**src/rtl/tx_frontend.sv**
```systemverilog
// UART transmit serialiser: start bit, 7/8 data bits LSB first, optional parity, 1/2 stop bits.
// Defining TX_FRONTEND_BREAK_EN adds a break_i input that holds the line low while idle.
module tx_frontend (
  input  logic        clk_i,
  input  logic        rst_i,
  input  logic [15:0] cr_clk_div_i,
  input  logic        cr_ds_i,
  input  logic [1:0]  cr_p_i,
  input  logic        cr_s_i,
  input  logic [7:0]  data_i,
  input  logic        valid_i,
`ifdef TX_FRONTEND_BREAK_EN
  input  logic        break_i,
`endif
  output logic        ready_o,
  output logic        uart_tx_o,
  output logic        busy_o,
  output logic        done_o
);

  localparam int DATA_W = 8;
  localparam int DIV_W  = 16;

  typedef enum logic [2:0] {
    S_IDLE,
    S_START,
    S_DATA,
    S_PARITY,
    S_STOP,
    S_BREAK,
    S_BRK_REC
  } state_t;

  state_t            state;
  logic [DIV_W-1:0]  div_r;
  logic [DIV_W-1:0]  baud_cnt;
  logic [DATA_W-1:0] shreg;
  logic [2:0]        bit_cnt;
  logic              ds_r;
  logic [1:0]        p_r;
  logic              stop_cnt;
  logic              par_r;
  logic              tx_r;
  logic              busy_r;
  logic              done_r;
  logic              bit_end;
  logic              bit_last;

  // A divider of 0 or 1 both mean one cycle per bit, so the reload never wraps.
  function automatic logic [DIV_W-1:0] baud_load(input logic [DIV_W-1:0] div);
    return (div <= 16'd1) ? {DIV_W{1'b0}} : div - 16'd1;
  endfunction

  assign bit_end  = (baud_cnt == {DIV_W{1'b0}});
  assign bit_last = (bit_cnt == (ds_r ? 3'd7 : 3'd6));

  always_ff @(posedge clk_i or posedge rst_i) begin
    if (rst_i) begin
      state    <= S_IDLE;
      div_r    <= '0;
      baud_cnt <= '0;
      shreg    <= '0;
      bit_cnt  <= '0;
      ds_r     <= 1'b0;
      p_r      <= 2'b00;
      stop_cnt <= 1'b0;
      par_r    <= 1'b0;
      tx_r     <= 1'b1;
      busy_r   <= 1'b0;
      done_r   <= 1'b0;
    end else begin
      done_r <= 1'b0;
      case (state)
        S_IDLE: begin
`ifdef TX_FRONTEND_BREAK_EN
          if (break_i) begin
            state <= S_BREAK;
            tx_r  <= 1'b0;
          end else
`endif
          if (valid_i) begin
            state    <= S_START;
            tx_r     <= 1'b0;
            busy_r   <= 1'b1;
            shreg    <= data_i;
            div_r    <= cr_clk_div_i;
            ds_r     <= cr_ds_i;
            p_r      <= cr_p_i;
            stop_cnt <= cr_s_i;
            par_r    <= cr_p_i[0];
            bit_cnt  <= '0;
            baud_cnt <= baud_load(cr_clk_div_i);
          end
        end
`ifdef TX_FRONTEND_BREAK_EN
        S_BREAK: begin
          if (!break_i) begin
            state    <= S_BRK_REC;
            tx_r     <= 1'b1;
            baud_cnt <= baud_load(cr_clk_div_i);
          end
        end
        S_BRK_REC: begin
          if (bit_end) state <= S_IDLE;
          else         baud_cnt <= baud_cnt - 16'd1;
        end
`endif
        default: begin
          if (!bit_end) begin
            baud_cnt <= baud_cnt - 16'd1;
          end else begin
            baud_cnt <= baud_load(div_r);
            case (state)
              S_START: begin
                state   <= S_DATA;
                tx_r    <= shreg[0];
                par_r   <= par_r ^ shreg[0];
                shreg   <= shreg >> 1;
                bit_cnt <= '0;
              end
              S_DATA: begin
                if (bit_last) begin
                  if (p_r != 2'b00) begin
                    state <= S_PARITY;
                    tx_r  <= par_r;
                  end else begin
                    state <= S_STOP;
                    tx_r  <= 1'b1;
                  end
                end else begin
                  tx_r    <= shreg[0];
                  par_r   <= par_r ^ shreg[0];
                  shreg   <= shreg >> 1;
                  bit_cnt <= bit_cnt + 3'd1;
                end
              end
              S_PARITY: begin
                state <= S_STOP;
                tx_r  <= 1'b1;
              end
              S_STOP: begin
                if (stop_cnt) begin
                  stop_cnt <= 1'b0;
                end else begin
                  state  <= S_IDLE;
                  busy_r <= 1'b0;
                  done_r <= 1'b1;
                  tx_r   <= 1'b1;
                end
              end
              default: state <= S_IDLE;
            endcase
          end
        end
      endcase
    end
  end

`ifdef TX_FRONTEND_BREAK_EN
  assign ready_o = (state == S_IDLE) && !break_i;
`else
  assign ready_o = (state == S_IDLE);
`endif
  assign uart_tx_o = tx_r;
  assign busy_o    = busy_r;
  assign done_o    = done_r;

endmodule

```
**config.mk**
```make
export PLATFORM = ihp-sg13g2
export DESIGN_NAME = tx_frontend
export DESIGN_NICKNAME = d
export VERILOG_FILES = /design/src/rtl/tx_frontend.sv
export SDC_FILE = /design/constraint.sdc
export NUM_CORES = 1
export LEC_CHECK = 0
export BUFFER_PORTS_ARGS = -buffer_cell sg13g2_buf_2
export CAP_MARGIN = 20
export CORE_MARGIN = 20
export CORE_UTILIZATION = 45
export DETAILED_ROUTE_END_ITERATION = 8
export PLACE_DENSITY = 0.61
export SYNTH_ARGS = -nofsm -noshare
export SYNTH_HDL_FRONTEND = slang
export SYNTH_SLANG_ARGS = --single-unit
```
**constraint.sdc**
```tcl
create_clock -name clk_i -period 1.7 [get_ports clk_i]
set_input_delay 0.085 -clock clk_i [delete_from_list [all_inputs] [get_ports clk_i]]
set_output_delay 0.085 -clock clk_i [all_outputs]
set_load 0.02 [all_outputs]
```
* Word level (Yosys, flattened, before mapping) *
Cells that the tools add are included.

word-level totals
  register bits after elaboration = 54
  input port bits = 31
  output and inout bits = 4
  word-level logic and storage cells = 90

operators by class
  multiplexer cells = 48
  equal/unequal tests = 10
  reduce and logical (&&, ||, !) cells = 13
  add/subtract/negate cells = 4
  bitwise gates (word level) = 1
  $lt $le $gt $ge = 2

operators with widths
  kind                     number
  $mux W16                 5
  $sub A16 B1 Y16 const B  3
  $le A16 B1 Y1 const B    2
  $mux W8                  4
  $mux W3                  10
  $mux W1                  24
  $logic_not A16 Y1        1
  $pmux W8 S2              1
  $reduce_and A4 Y1        4
  $pmux W3 S4              1
  $ne A3 B3 Y1 const B     3
  $eq A3 B2 Y1 const B     2
  $pmux W3 S2              1
  $reduce_bool A2 Y1       3
  $reduce_bool A5 Y1       1
  $ne A2 B2 Y1 const B     2
  $pmux W1 S4              1
  $add A3 B1 Y3 const B    1
  $eq A3 B1 Y1 const B     1
  $eq A3 B3 Y1             1
  $eq A3 B3 Y1 const B     1
  $logic_not A3 Y1         1
  $reduce_and A3 Y1        1
  $reduce_bool A3 Y1       1
  3 further kinds          3

* Longest topological paths before layout *
Gate-level depths: netlist (run 1).

  depth after elaboration = 6
  depth in mapped cells = 9
  depth with buffers taken out = 7

* Least setup slack after synthesis (run 1) *
OpenSTA, ideal clock, no wires.

  path type = register -> register
  start = reg baud_cnt[0]
  end = reg baud_cnt[14]
  cell stages (with the launch flop) = 8
  path buffers = 1
  library setup time = 0.127 ns
  slack = 0.467 ns
  period minus slack after synthesis = 1.233 ns
  data arrival time = 1.106 ns
  required time = 1.573 ns
  path through = dfrbpq_1 > nor4_2 > and3_1 > buf_4 > nand2_1 > or4_2 > nand3_1 > nand3_1

between the ends
  word-level cells in the longest chain between the ends = 3
  elaborated cells on any way between the ends = 4
  classes of those cells = add/sub (1); mux (2); reduce/logical (1)

RTL lines
  element                                               line     source
  start: declaration                                    36       logic [DIV_W-1:0] baud_cnt;
  start signal: assignment                              92       baud_cnt <= baud_load(cr_clk_div_i);
  start signal: assignment                              110      baud_cnt <= baud_cnt - 16'd1;
  start signal: assignment                              112      baud_cnt <= baud_load(div_r);
  $sub A16 B1 Y16 or $logic_not A16 Y1 (tied branches)  110, 54
  $mux W16 *                                            109      if (!bit_end) begin
  $mux W16 *                                            73       case (state)

Every way passes the cells marked *; elsewhere a longest branch is shown, timed or not.
A chain may end at the register's enable or synchronous reset.

* Final worst setup path (run 1) *
  start = reg baud_cnt[12]
  end = reg shreg[3]

between the ends
  word-level cells in the longest chain between the ends = 3

RTL lines
  element                       line  source
  $logic_not A16 Y1             54    assign bit_end = (baud_cnt == {DIV_W{1'b0}});
  $reduce_bool A2 Y1 (no line)  n/a
  $reduce_and A4 Y1 (no line)   n/a
  end signal: assignment        85    shreg <= data_i;
  end signal: assignment        118   shreg <= shreg >> 1;
  end signal: assignment        133   shreg <= shreg >> 1;
  end: declaration              37    logic [DATA_W-1:0] shreg;

No other way between the ends.

==> results.txt, run 1 <==
The number of iterations in the first detailed-routing pass came out at 4. The post-route netlist has 14.48% of its cells at a drive strength greater than 1. The number of remaining DRC errors is 0. The iteration-0 DRC count of the detailed router came out at 182.

The delay contributed by the slowest stage of the critical path came out at 260 ps. Measured along the x axis, the die boundary spans 157.9 um. The number of buffers added for setup after CTS came out at 0. Using the TritonRoute via totals, the vias-per-cell ratio works out to 6.618.

The number of placement rows is 30. Summed over its instances, the top area cell type makes up 42.26% of the synthesized netlist area. The number of antenna diodes in the final layout is 0. The library cells used most frequently in the layout, excluding fill and tap cells, are 54 x sg13g2_dfrbpq_1, 37 x sg13g2_buf_1, 35 x sg13g2_buf_2, 32 x sg13g2_o21ai_1, 31 x sg13g2_mux2_1.

The fill cell total of the finished layout came out at 798. The timing-limited maximum frequency is 642.6 MHz. The final count of hold timing violations came to 0. TritonCTS built the clock tree. The number of max-capacitance violations reported came out at 0.

Summed over all layers, the routed wires come to 11.79 mm. STA classifies the critical path endpoint as a flip-flop. The critical path in this run is classified as reg2reg. The total nets after synthesis is 412. Summed over all instances, the cell type with the most area after synthesis is sg13g2_dfrbpq_1. The number of buffers and inverters on the critical path came out at 1. The clock slew seen by the registers of the worst setup and hold paths is 50 ps. The number of nets in the layout came out at 473. During placement, the flow inserted port buffers numbering 34. The yosys synthesis warning count came out at 1.

On the critical path the largest part of the delay comes from simple AND/OR/NAND/NOR gates. The count of distinct cell types in the synthesized netlist came out at 37. The slew at the pin with the worst max-slew slack is 341.4 ps. The signal on the critical path passes through nor4_2 > nand3_1 > nor4_2 > o21ai_1 > buf_1 > mux2_1. The maximum root-to-sink buffer count is 2. At the end of the flow the core is filled with cells to 50.38%.

The reg2reg setup slack is 140 ps. For this run, the total global-route usage over all layers was measured as 6.624%. The sequential fraction of the synthesis area came out at 42.26%. The starting density of the core came out at 46.94%. The die height came out at 157.9 um. The total length of routed Metal4 wires came out at 333 um. The run finished with clean final reports.

The final critical-path required period is 1556 ps. By area the synthesized netlist is led by sg13g2_dfrbpq_1 42%, sg13g2_mux2_1 9.0%, sg13g2_o21ai_1 4.6%, sg13g2_nand2_1 3.1%, sg13g2_nand3_1 3.0%. On the final layout, the worst clock skew is 5.203 ps. The number of clock buffers inserted by TritonCTS came out at 9. The number of routed nets with antenna violations came out at 0. The via count of the first global-routing pass is 2993. The slack of the critical path came out at 143.8 ps. The leftover overflow at the end of global routing is 0. In the synthesized netlist the dominant register cell turns out to be sg13g2_dfrbpq_1. At the worst endpoint, the required time is 1820 ps. Timing analysis after detailed placement gives a worst setup slack of 186.2 ps.

Detailed routing placed a total of 5.429 mm of wire on Metal3. After technology mapping, the gate count stands at 381. The static leakage power came out at 438.6 nW. In this run the worst path has a maximum fanout of 7. The flip-flop and latch count after synthesis is 54. The maximum number of pins on one net before global-route repair is 9.

The overall die area is 24950 um2. The area overhead of the layout relative to synthesis is 7.333%. The number of top-level pins came out at 35. At the later pin of the worst-skew pair, clock insertion delay measures 230 ps. The part of the cycle the worst path needs came out at 91.54%. The root buffer selected by CTS is sg13g2_buf_4.

The wire-length estimate of the detail-placed layout is 9.532 mm. Counting every sink on the clock net gives 54. The total via count in the routed design came out at 2925.

The average size of a mapped cell came out at 16.43 um2. The setup-violating endpoint count in the final report is 0. Dividing the detail-routed wire length by the instance count gives 26.66 um. The final weighted congestion of routability-driven global placement came out at 0.4882.

The worst supply voltage drop on vdd is 11.20 mV. The library cell used most frequently in the layout, excluding fill and tap cells, is sg13g2_dfrbpq_1. The total power divided by cell area is 702.3 nW/um2.

For the worst setup path, the data arrival time is 1670 ps. The number of antenna violations at the first check in global routing is 0. The first global-routing pass estimated 18.58 mm of wire.

The level count of the clock H-tree came out at 3. The total power is 0.004718 W. The min-delay analysis places its worst path in the category in2reg. The design received a total of 0 well taps at floorplan.

The post-layout instance area is 6719 um2. The mapped netlist covers 6260 um2. The remaining max-slew budget at the tightest pin is 86.38%. Setup repair after global routing left no endpoint under its margin. The wire length the detailed router placed on Metal2 is 6.022 mm. After detailed placement, the total cell area comes to 6545 um2.

The sum of negative setup slack is 0 ps. The slowest stage of the critical path is the sg13g2_nand3_1 cell. The region available for standard cell placement spans 13340 um2. The cell that appears most often on the critical path is sg13g2_nor4_2. The count of final max-slew check failures came out at 0. STA classifies the critical path startpoint as a flip-flop. The number of max-fanout violations in the final report came out at 0.
worst paths after layout:
check / start / depth (start not counted) / to
min in group asynchronous: rst_i / 2 / div_r[4]
max reg2reg: baud_cnt[12] / 6 / shreg[3]
min: data_i[7] / 3 / shreg[7]
max: baud_cnt[12] / 6 / shreg[3]
min reg2reg: shreg[7] / 2 / shreg[7]
max in group asynchronous: rst_i / 4 / div_r[15]
what timing repair did:
action	in CTS	in global routing
resized for setup	0	0
hold buffers	2	0
hold endpoints to repair	2	0
sequential cells by signal (all words and copies together) (netlist names):
register	count
stop_cnt	1
shreg	8
done_o	1
state	3
p_r	2
div_r	16
uart_tx_o	1
ds_r	1
busy_o	1
bit_cnt	3
par_r	1
baud_cnt	16
report_power, final:
part / internal [W] / total, W / switching (W)
clock: 0.000199 / 0.000464 / 0.000265
sequential: 0.00245 / 0.00280 / 0.000350
combinational: 0.000721 / 0.00145 / 0.000732
final cells by class:
cell class	instances	area (um2)	area share [%]
Multi-Input combinational cell	283	3202	47.66
Clock buffer	9	130.6	1.944
Timing Repair Buffer	74	618.7	9.209
Sequential cell	54	2645	39.37
Inverter	20	110.7	1.647
Clock inverter	2	10.89	0.1620
kinds of logic (layout without fill, tap and decap cells):
logic type             Yosys count  count (layout)  share of synthesized area [%]
AND/OR/NAND/NOR                154             154                          24.81
AO/OA/AOI/OAI                   76              76                          12.25
multiplexers                    31              31                          8.986
XOR/XNOR                        22              22                          5.102
flip-flops                      54              54                          42.26
buffers and inverters           44             105                          6.580
through the flow:
step                      instances  hold slack (ps)
after floorplan                 381            180.6
after global placement          429            248.7
after detailed placement        429            255.7
after CTS                       442            20.31
after global routing            442            11.19
final                           442            33.98
tightest hold or removal path: cells and delay by family:
family,cells,cell delay [ps]
AND/OR/NAND/NOR,1,40
buffers and inverters,1,60
AO/OA/AOI/OAI,1,50
layer usage:
metal	share of wire (%)	track usage (%)
Metal2	51	16.13
Metal3	46	10.94
Metal4	2.8	0
Metal5	0	0
synth_stat cells, types with 3 or more instances:
| cell type | number |
|---|---|
| sg13g2_buf_2 | 7 |
| sg13g2_buf_1 | 5 |
| sg13g2_or3_1 | 3 |
| sg13g2_nand4_1 | 13 |
| sg13g2_xnor2_1 | 13 |
| sg13g2_nand3_1 | 21 |
| sg13g2_a21oi_1 | 18 |
| sg13g2_nand2_1 | 27 |
| sg13g2_o21ai_1 | 32 |
| sg13g2_or2_1 | 4 |
| sg13g2_inv_1 | 19 |
| sg13g2_or4_1 | 4 |
| sg13g2_mux2_1 | 31 |
| sg13g2_a22oi_1 | 13 |
| sg13g2_nor2b_1 | 3 |
| sg13g2_dfrbpq_1 | 54 |
| sg13g2_nor4_2 | 8 |
| sg13g2_nand3b_1 | 3 |
| sg13g2_a221oi_1 | 3 |
| sg13g2_and3_1 | 4 |
| sg13g2_buf_4 | 9 |
| sg13g2_nor2_2 | 4 |
| sg13g2_nand2b_1 | 5 |
| sg13g2_nor4_1 | 8 |
| sg13g2_a21o_1 | 9 |
| sg13g2_buf_8 | 3 |
| sg13g2_nor2_1 | 19 |
| sg13g2_nor3_1 | 15 |
| sg13g2_xor2_1 | 9 |
| sg13g2_and2_1 | 6 |
No activity file was read; power rests on OpenSTA's default activity.
==> run 2, diff against run 1 <==
--- a/config.mk
+++ b/config.mk
@@ -8,9 +8,10 @@
 export BUFFER_PORTS_ARGS = -buffer_cell sg13g2_buf_2
 export CAP_MARGIN = 20
 export CORE_MARGIN = 20
-export CORE_UTILIZATION = 45
+export CORE_UTILIZATION = 59
 export DETAILED_ROUTE_END_ITERATION = 8
-export PLACE_DENSITY = 0.61
+export PLACE_DENSITY = 0.78
+export RECOVER_POWER = 25
 export SYNTH_ARGS = -nofsm -noshare
 export SYNTH_HDL_FRONTEND = slang
 export SYNTH_SLANG_ARGS = --single-unit
==> run 2 against run 1 <==
Compared with the run above: utilization grew 16 points; worst hold slack about the same; flip-flop and latch count did not move; power rose by 0.68%; via count increased by 2.1%; sequential share of layout area grew 0.38 points; maximum frequency shrank 2.8%; highest routed layer unchanged.
==> results.txt, run 2 (same netlist as run 1, synthesis figures left out) <==
The die height came to 143.0 um (-9.5%). The maximum root-to-sink buffer count came out at 2 (unchanged). The via count of the first global-routing pass is 3064 (+2.4%).

The number of antenna violations at the first check in global routing came out at 0 (unchanged). The part of the cycle the worst path needs is 94.15% (+2.6 points). The iteration-0 DRC count of the detailed router came out at 279 (+53%).

The number of remaining DRC errors is 0 (unchanged). The maximum number of pins on one net before global-route repair came out at 9 (unchanged). The worst clock skew on the final layout is 7.682 ps (+2.479 ps). The post-placement worst setup slack is 135.4 ps (-50.76 ps). The number of routed nets with antenna violations was 0 (unchanged).

The count of final max-slew check failures is 0 (unchanged). The total of hold buffers inserted after clock tree synthesis was 1 (-1). The maximum fanout encountered on the critical timing path came out at 8 (+1). The number of clock buffers inserted by TritonCTS was 9 (unchanged).

The worst supply voltage drop on vdd came to 6.880 mV (-39%). The commonest non-fill, non-tap cell in the layout is sg13g2_dfrbpq_1. The number of iterations in the first detailed-routing pass came out at 4 (unchanged). The number of top-level pins is 35 (unchanged). The later-pin clock latency in the skew report is 240 ps (about the same). In the final layout, the registers with the most flip-flops are baud_cnt (16), div_r (16), shreg (8). The slack of the critical path was 99.51 ps (-44.30 ps). The static leakage power came out at 252.1 nW (-43%).

The fill cell total of the finished layout is 493 (-38%). The detail-routed net length per standard cell came out at 27.09 um (+1.6%). The setup-violating endpoint count in the final report came out at 0 (unchanged). The number of sinks handled by clock tree synthesis came out at 54 (unchanged). The share of layout cells above drive strength 1 is 15.28% (+0.80 points). The detail-routed via count per cell is 6.912 (+4.4%). The slew at the pin with the worst max-slew slack was 344.3 ps (+2.884 ps). The number of input and output port buffers inserted came out at 34 (unchanged). In this run the worst hold path is classified as in2reg. The top cell types in the final layout, fill and taps aside, are 54 x sg13g2_dfrbpq_1, 36 x sg13g2_buf_2, 32 x sg13g2_o21ai_1, 31 x sg13g2_mux2_1, 27 x sg13g2_nand2_1.

The flip-flop and latch area came out at 2645 um2 (unchanged). The final critical-path required period is 1600 ps (+44.30 ps). The overall die area is 20450 um2 (-18%). TritonCTS built the clock tree.

The number of nets in the layout was 463 (-2.1%). The clock slew seen by the registers of the worst setup and hold paths was 50 ps (about the same). The number of placement rows is 26 (-13%). The sum of negative setup slack came out at 0 ps (unchanged). The timing-limited maximum frequency is 624.8 MHz (-2.8%).

The leftover overflow at the end of global routing is 0 (unchanged). The kind of capture point of the worst setup path is a flip-flop. Setup repair after global routing left no endpoint under its margin. The detailed placer's ending HPWL is 9.260 mm (-2.9%). The final weighted congestion of routability-driven global placement came out at 0.5008 (+2.6%). The area of the multi-input gates was 3202 um2 (unchanged).

The total power divided by cell area came out at 713.8 nW/um2 (+1.6%). STA classifies the critical path startpoint as a flip-flop. The global-route wire length before repair came to 18.79 mm (+1.1%). The data required time at the worst endpoint was 1820 ps (about the same).

The standard cell core area was 10100 um2 (-24%). The level count of the clock H-tree came out at 3 (unchanged). The starting density of the core is 62.01% (+15 points). The number of tap cells inserted came out at 0 (unchanged). The number of max-capacitance violations reported came out at 0 (unchanged). The number of buffers added for setup after CTS came out at 0 (unchanged). The total via count in the routed design is 2986 (+2.1%). The antenna diode instance count came to 0 (unchanged). The remaining max-slew budget at the tightest pin is 86.27% (-0.11 points). The number of resized instances in the post-cts repair step was 0 (unchanged). Relative to the synthesized area, the layout overhead comes to 6.319%. The chip width came out at 143.0 um (-9.5%). The run finished with clean final reports. The final count of hold timing violations is 0 (unchanged).

The global-route total usage across every layer came to 8.172% (+1.5 points). The cell sitting at the root of the clock tree is a sg13g2_buf_4. The worst setup path is of the reg2reg kind. The post-detailed-routing wire length came out at 11.70 mm (-0.71%). The data arrival time of the critical path is 1720 ps (+50 ps). The number of max-fanout violations in the final report is 0 (unchanged).
==> run 2: changes by cell type in the layout (fill, tap and decap cells not counted) <==
cell	delta
sg13g2_buf_1	-11
sg13g2_buf_8	+1
sg13g2_dlygate4sd3_1	-1
sg13g2_buf_2	+1
==> run 2: area by class of cell <==
type                       count  area share [%]
clock buffer                   9           1.963
clock inverter                 2          0.1636
inverter                      20           1.663
multi-input combinational    283           48.12
sequential                    54           39.75
timing repair buffer          64           8.342
==> run 2: report_power, final <==
group / switching (W) / internal, W / total, W
logic: 0.000755 / 0.000726 / 0.00148
registers: 0.000345 / 0.00245 / 0.00280
clock network: 0.000274 / 0.000199 / 0.000473
total: 0.00137 / 0.00338 / 0.00475
==> run 2: worst max-delay path, stage by stage, from the launching register on <==
cell	delay [ps]
sg13g2_dfrbpq_1	230
sg13g2_nor4_2	220
sg13g2_nand3_1	250
sg13g2_nor4_2	180
sg13g2_o21ai_1	220
sg13g2_buf_1	220
sg13g2_mux2_1	170
==> run 2: metrics by stage <==
stage                     total power [W]  utilization, %  cell area (um2)  cells  hold WS, ps
after global routing             0.005003           65.92             6655    432        8.109
final                            0.004750           65.92             6655    432        33.94
after detailed placement         0.004273           64.36             6497    420        255.4
after global placement           0.004215           64.36             6497    420        256.3
after floorplan                  0.003951               -             6260    381        180.6
after CTS                        0.004743           65.92             6655    432        18.21
==> run 2: path summary, 6_finish.rpt <==
kind | to | slack [ps] | from | depth (start not counted)
max | shreg[5] | 100 | baud_cnt[12] | 6
min | shreg[7] | 30 | data_i[7] | 3
max reg2reg | shreg[5] | 100 | baud_cnt[12] | 6
min reg2reg | shreg[7] | 290 | shreg[7] | 2
max in group asynchronous | bit_cnt[2] | 960 | rst_i | 4
min in group asynchronous | baud_cnt[6] | 210 | rst_i | 2
==> run 2: per-layer routing <==
layer   vias to the layer above  wire (um)  share of wire, %  global-route usage [%]
Metal3                       82       5043                43                   12.59
Metal1                     1506          -                 -                       -
Metal4                        0        415               3.5                 0.06946
Metal2                     1398       6243                53                   21.05
Metal5                        -          0                 0                       0
==> run 3, diff against run 2 <==
==> constraint.sdc (replaced) <==
create_clock -name clk_i -period 1.57 [get_ports clk_i]
set_input_delay 0.0785 -clock clk_i [delete_from_list [all_inputs] [get_ports clk_i]]
set_output_delay 0.0785 -clock clk_i [all_outputs]
set_load 0.02 [all_outputs]
==> run 3 against run 2 <==
Compared with the run above: maximum frequency up 8.2%; global-route usage up 0.11 points; final area up 0.90%.
==> results.txt, run 3 (same netlist as run 1, synthesis figures left out) <==
The maximum root-to-sink buffer count is 2 (unchanged). The number of tap cells inserted came out at 0 (unchanged). The total via count in the routed design is 2967 (-0.64%). The data required time at the worst endpoint is 1690 ps (-130 ps). The chip width is 143.0 um (unchanged). The number of resized instances in the post-cts repair step is 0 (unchanged). The iteration-0 DRC count of the detailed router came to 178 (-36%). The final weighted congestion of routability-driven global placement came out at 0.5005 (about the same). The number of clock buffers inserted by TritonCTS is 9 (unchanged). The number of iterations in the first detailed-routing pass is 4 (unchanged). The number of nets in the layout is 470 (+1.5%). The part of the cycle the worst path needs is 94.22% (about the same).

The worst clock skew on the final layout came out at 5.408 ps (-2.273 ps). The worst supply voltage drop on vdd is 6.339 mV (-7.9%). The global-route total usage across every layer came out at 8.277% (+0.11 points). The number of top-level pins came out at 35 (unchanged). The number of cells in the finished layout apart from fillers was 439 (+1.6%). The static leakage power was 249.1 nW (-1.2%). The detailed placer's ending HPWL came out at 9.399 mm (+1.5%). The flow ran to the end, and the final reports show no timing, DRC or antenna violations. The overall die area is 20450 um2 (unchanged).

The total power is 0.005133 W (+8.1%). The antenna diode instance count came to 0 (unchanged). The maximum fanout encountered on the critical timing path is 8 (unchanged). The via count of the first global-routing pass is 3040 (-0.78%). The number of antenna violations at the first check in global routing was 0 (unchanged). The number of max-fanout violations in the final report came to 0 (unchanged).

The startpoint class of the critical path is a flip-flop. CTS placed an instance of sg13g2_buf_4 at the clock tree root. The number of remaining DRC errors is 0 (unchanged). The sum of negative setup slack came out at 0 ps (unchanged). The slack of the critical path is 90.80 ps (-8.709 ps). The standard cell core area came out at 10100 um2 (unchanged).

The count of final max-slew check failures is 0 (unchanged). The final critical-path required period came out at 1479 ps (-121.3 ps). The global-route wire length before repair came out at 18.89 mm (+0.49%).

The clock slew seen by the registers of the worst setup and hold paths is 50 ps (about the same). The largest registers in the layout are baud_cnt (16), div_r (16), shreg (8). The min-delay analysis places its worst path in the category in2reg. The fill cell total of the finished layout came to 494 (+0.20%). The remaining max-slew budget at the tightest pin was 89.03% (+2.8 points). The top cell types in the final layout, fill and taps aside, are 54 x sg13g2_dfrbpq_1, 37 x sg13g2_buf_2, 32 x sg13g2_o21ai_1, 31 x sg13g2_mux2_1, 31 x sg13g2_buf_1. The post-placement worst setup slack came out at 76.10 ps (-59.29 ps). The detail-routed net length per standard cell came to 26.90 um (-0.69%). The CTS tree is built. The total power divided by cell area was 764.4 nW/um2 (+7.1%). The maximum number of pins on one net before global-route repair came out at 9 (unchanged). The share of layout cells above drive strength 1 is 15.49% (+0.21 points). The post-detailed-routing wire length was 11.81 mm (+0.91%). The number of placement rows is 26 (unchanged). The starting density of the core is 62.01% (unchanged). The number of sinks handled by clock tree synthesis is 54 (unchanged). The total cell area at the placement stage came to 6543 um2 (+0.70%).

The timing-limited maximum frequency is 676.0 MHz (+8.2%). The data arrival time of the critical path came out at 1600 ps (-120 ps). The setup-violating endpoint count in the final report was 0 (unchanged). Relative to the synthesized area, the layout overhead comes to 7.275%.

The later-pin clock latency in the skew report is 240 ps (about the same). The number of cells after detailed placement came to 425 (+1.2%). The number of routed nets with antenna violations came out at 0 (unchanged). The kind of capture point of the worst setup path is a flip-flop. Leaving out fill and tap cells, the most frequent cell in the layout is sg13g2_dfrbpq_1.

The detail-routed via count per cell is 6.759 (-2.2%). The post-layout instance area came out at 6715 um2 (+0.90%). The number of input and output port buffers inserted is 34 (unchanged).

The leftover overflow at the end of global routing is 0 (unchanged). The kind of critical path is reg2reg. The slew at the pin with the worst max-slew slack is 275.1 ps (-69.26 ps). The final count of hold timing violations is 0 (unchanged). The level count of the clock H-tree came out at 3 (unchanged). The number of max-capacitance violations reported is 0 (unchanged). The die height came out at 143.0 um (unchanged).
## run 3: cell count changes in the layout (fill, tap and decap cells not counted)
cell | previous run | this run
sg13g2_buf_1 | 26 | 31
sg13g2_buf_4 | 9 | 10
sg13g2_buf_2 | 36 | 37
## run 3: area by class of cell
cell class,instances,area [um2],share of cell area (%)
inverters,20,110.7,1.648
multi-input cells,283,3202,47.69
clock inverters,2,10.89,0.1621
flip-flops and latches,54,2645,39.39
repair buffers,71,615.1,9.160
clock buffers,9,130.6,1.945
## run 3: worst max-delay path, stage by stage, from the launching register on
cell             delay, ps
sg13g2_dfrbpq_1        240
sg13g2_nor4_2          240
sg13g2_nand3_1         150
sg13g2_buf_4           120
sg13g2_nor4_2          130
sg13g2_o21ai_1         130
sg13g2_buf_1           190
sg13g2_mux2_1          170
## run 3: stage by stage
stage | utilization [%] | hold slack [ps]
floorplan | - | 174.1
CTS | 66.37 | 11.18
global route | 66.52 | 8.098
finish | 66.52 | 23.80
detailed placement | 64.81 | 248.3
global placement | 64.81 | 246.5
## run 3: repair_timing
action                     4_1_cts  5_1_grt
setup endpoints to repair        0        9
hold endpoints to repair         1        0
setup buffers                    0        2
hold buffers                     1        0
## run 3: report_power, final
group	total [W]	internal [W]	switching, W
combinational	0.00161	0.000796	0.000819
clock	0.000504	0.000215	0.000288
sequential	0.00301	0.00265	0.000361
## run 3: final timing paths
kind,start,end,slack [ps],cells past startpoint
min,cr_s_i,stop_cnt,20,3
min reg2reg,stop_cnt,done_o,300,1
max in group asynchronous,rst_i,state[2],870,4
max reg2reg,baud_cnt[12],shreg[5],90,7
min in group asynchronous,rst_i,shreg[0],170,2
max,baud_cnt[12],shreg[5],90,7
## run 3: metal layers
layer   vias up  global-route usage, %  wire, um
Metal4        0                 0.4399       480
Metal1     1525                      -         -
Metal3       69                  12.36      5117
Metal5        -                      0         0
Metal2     1373                  21.46      6210
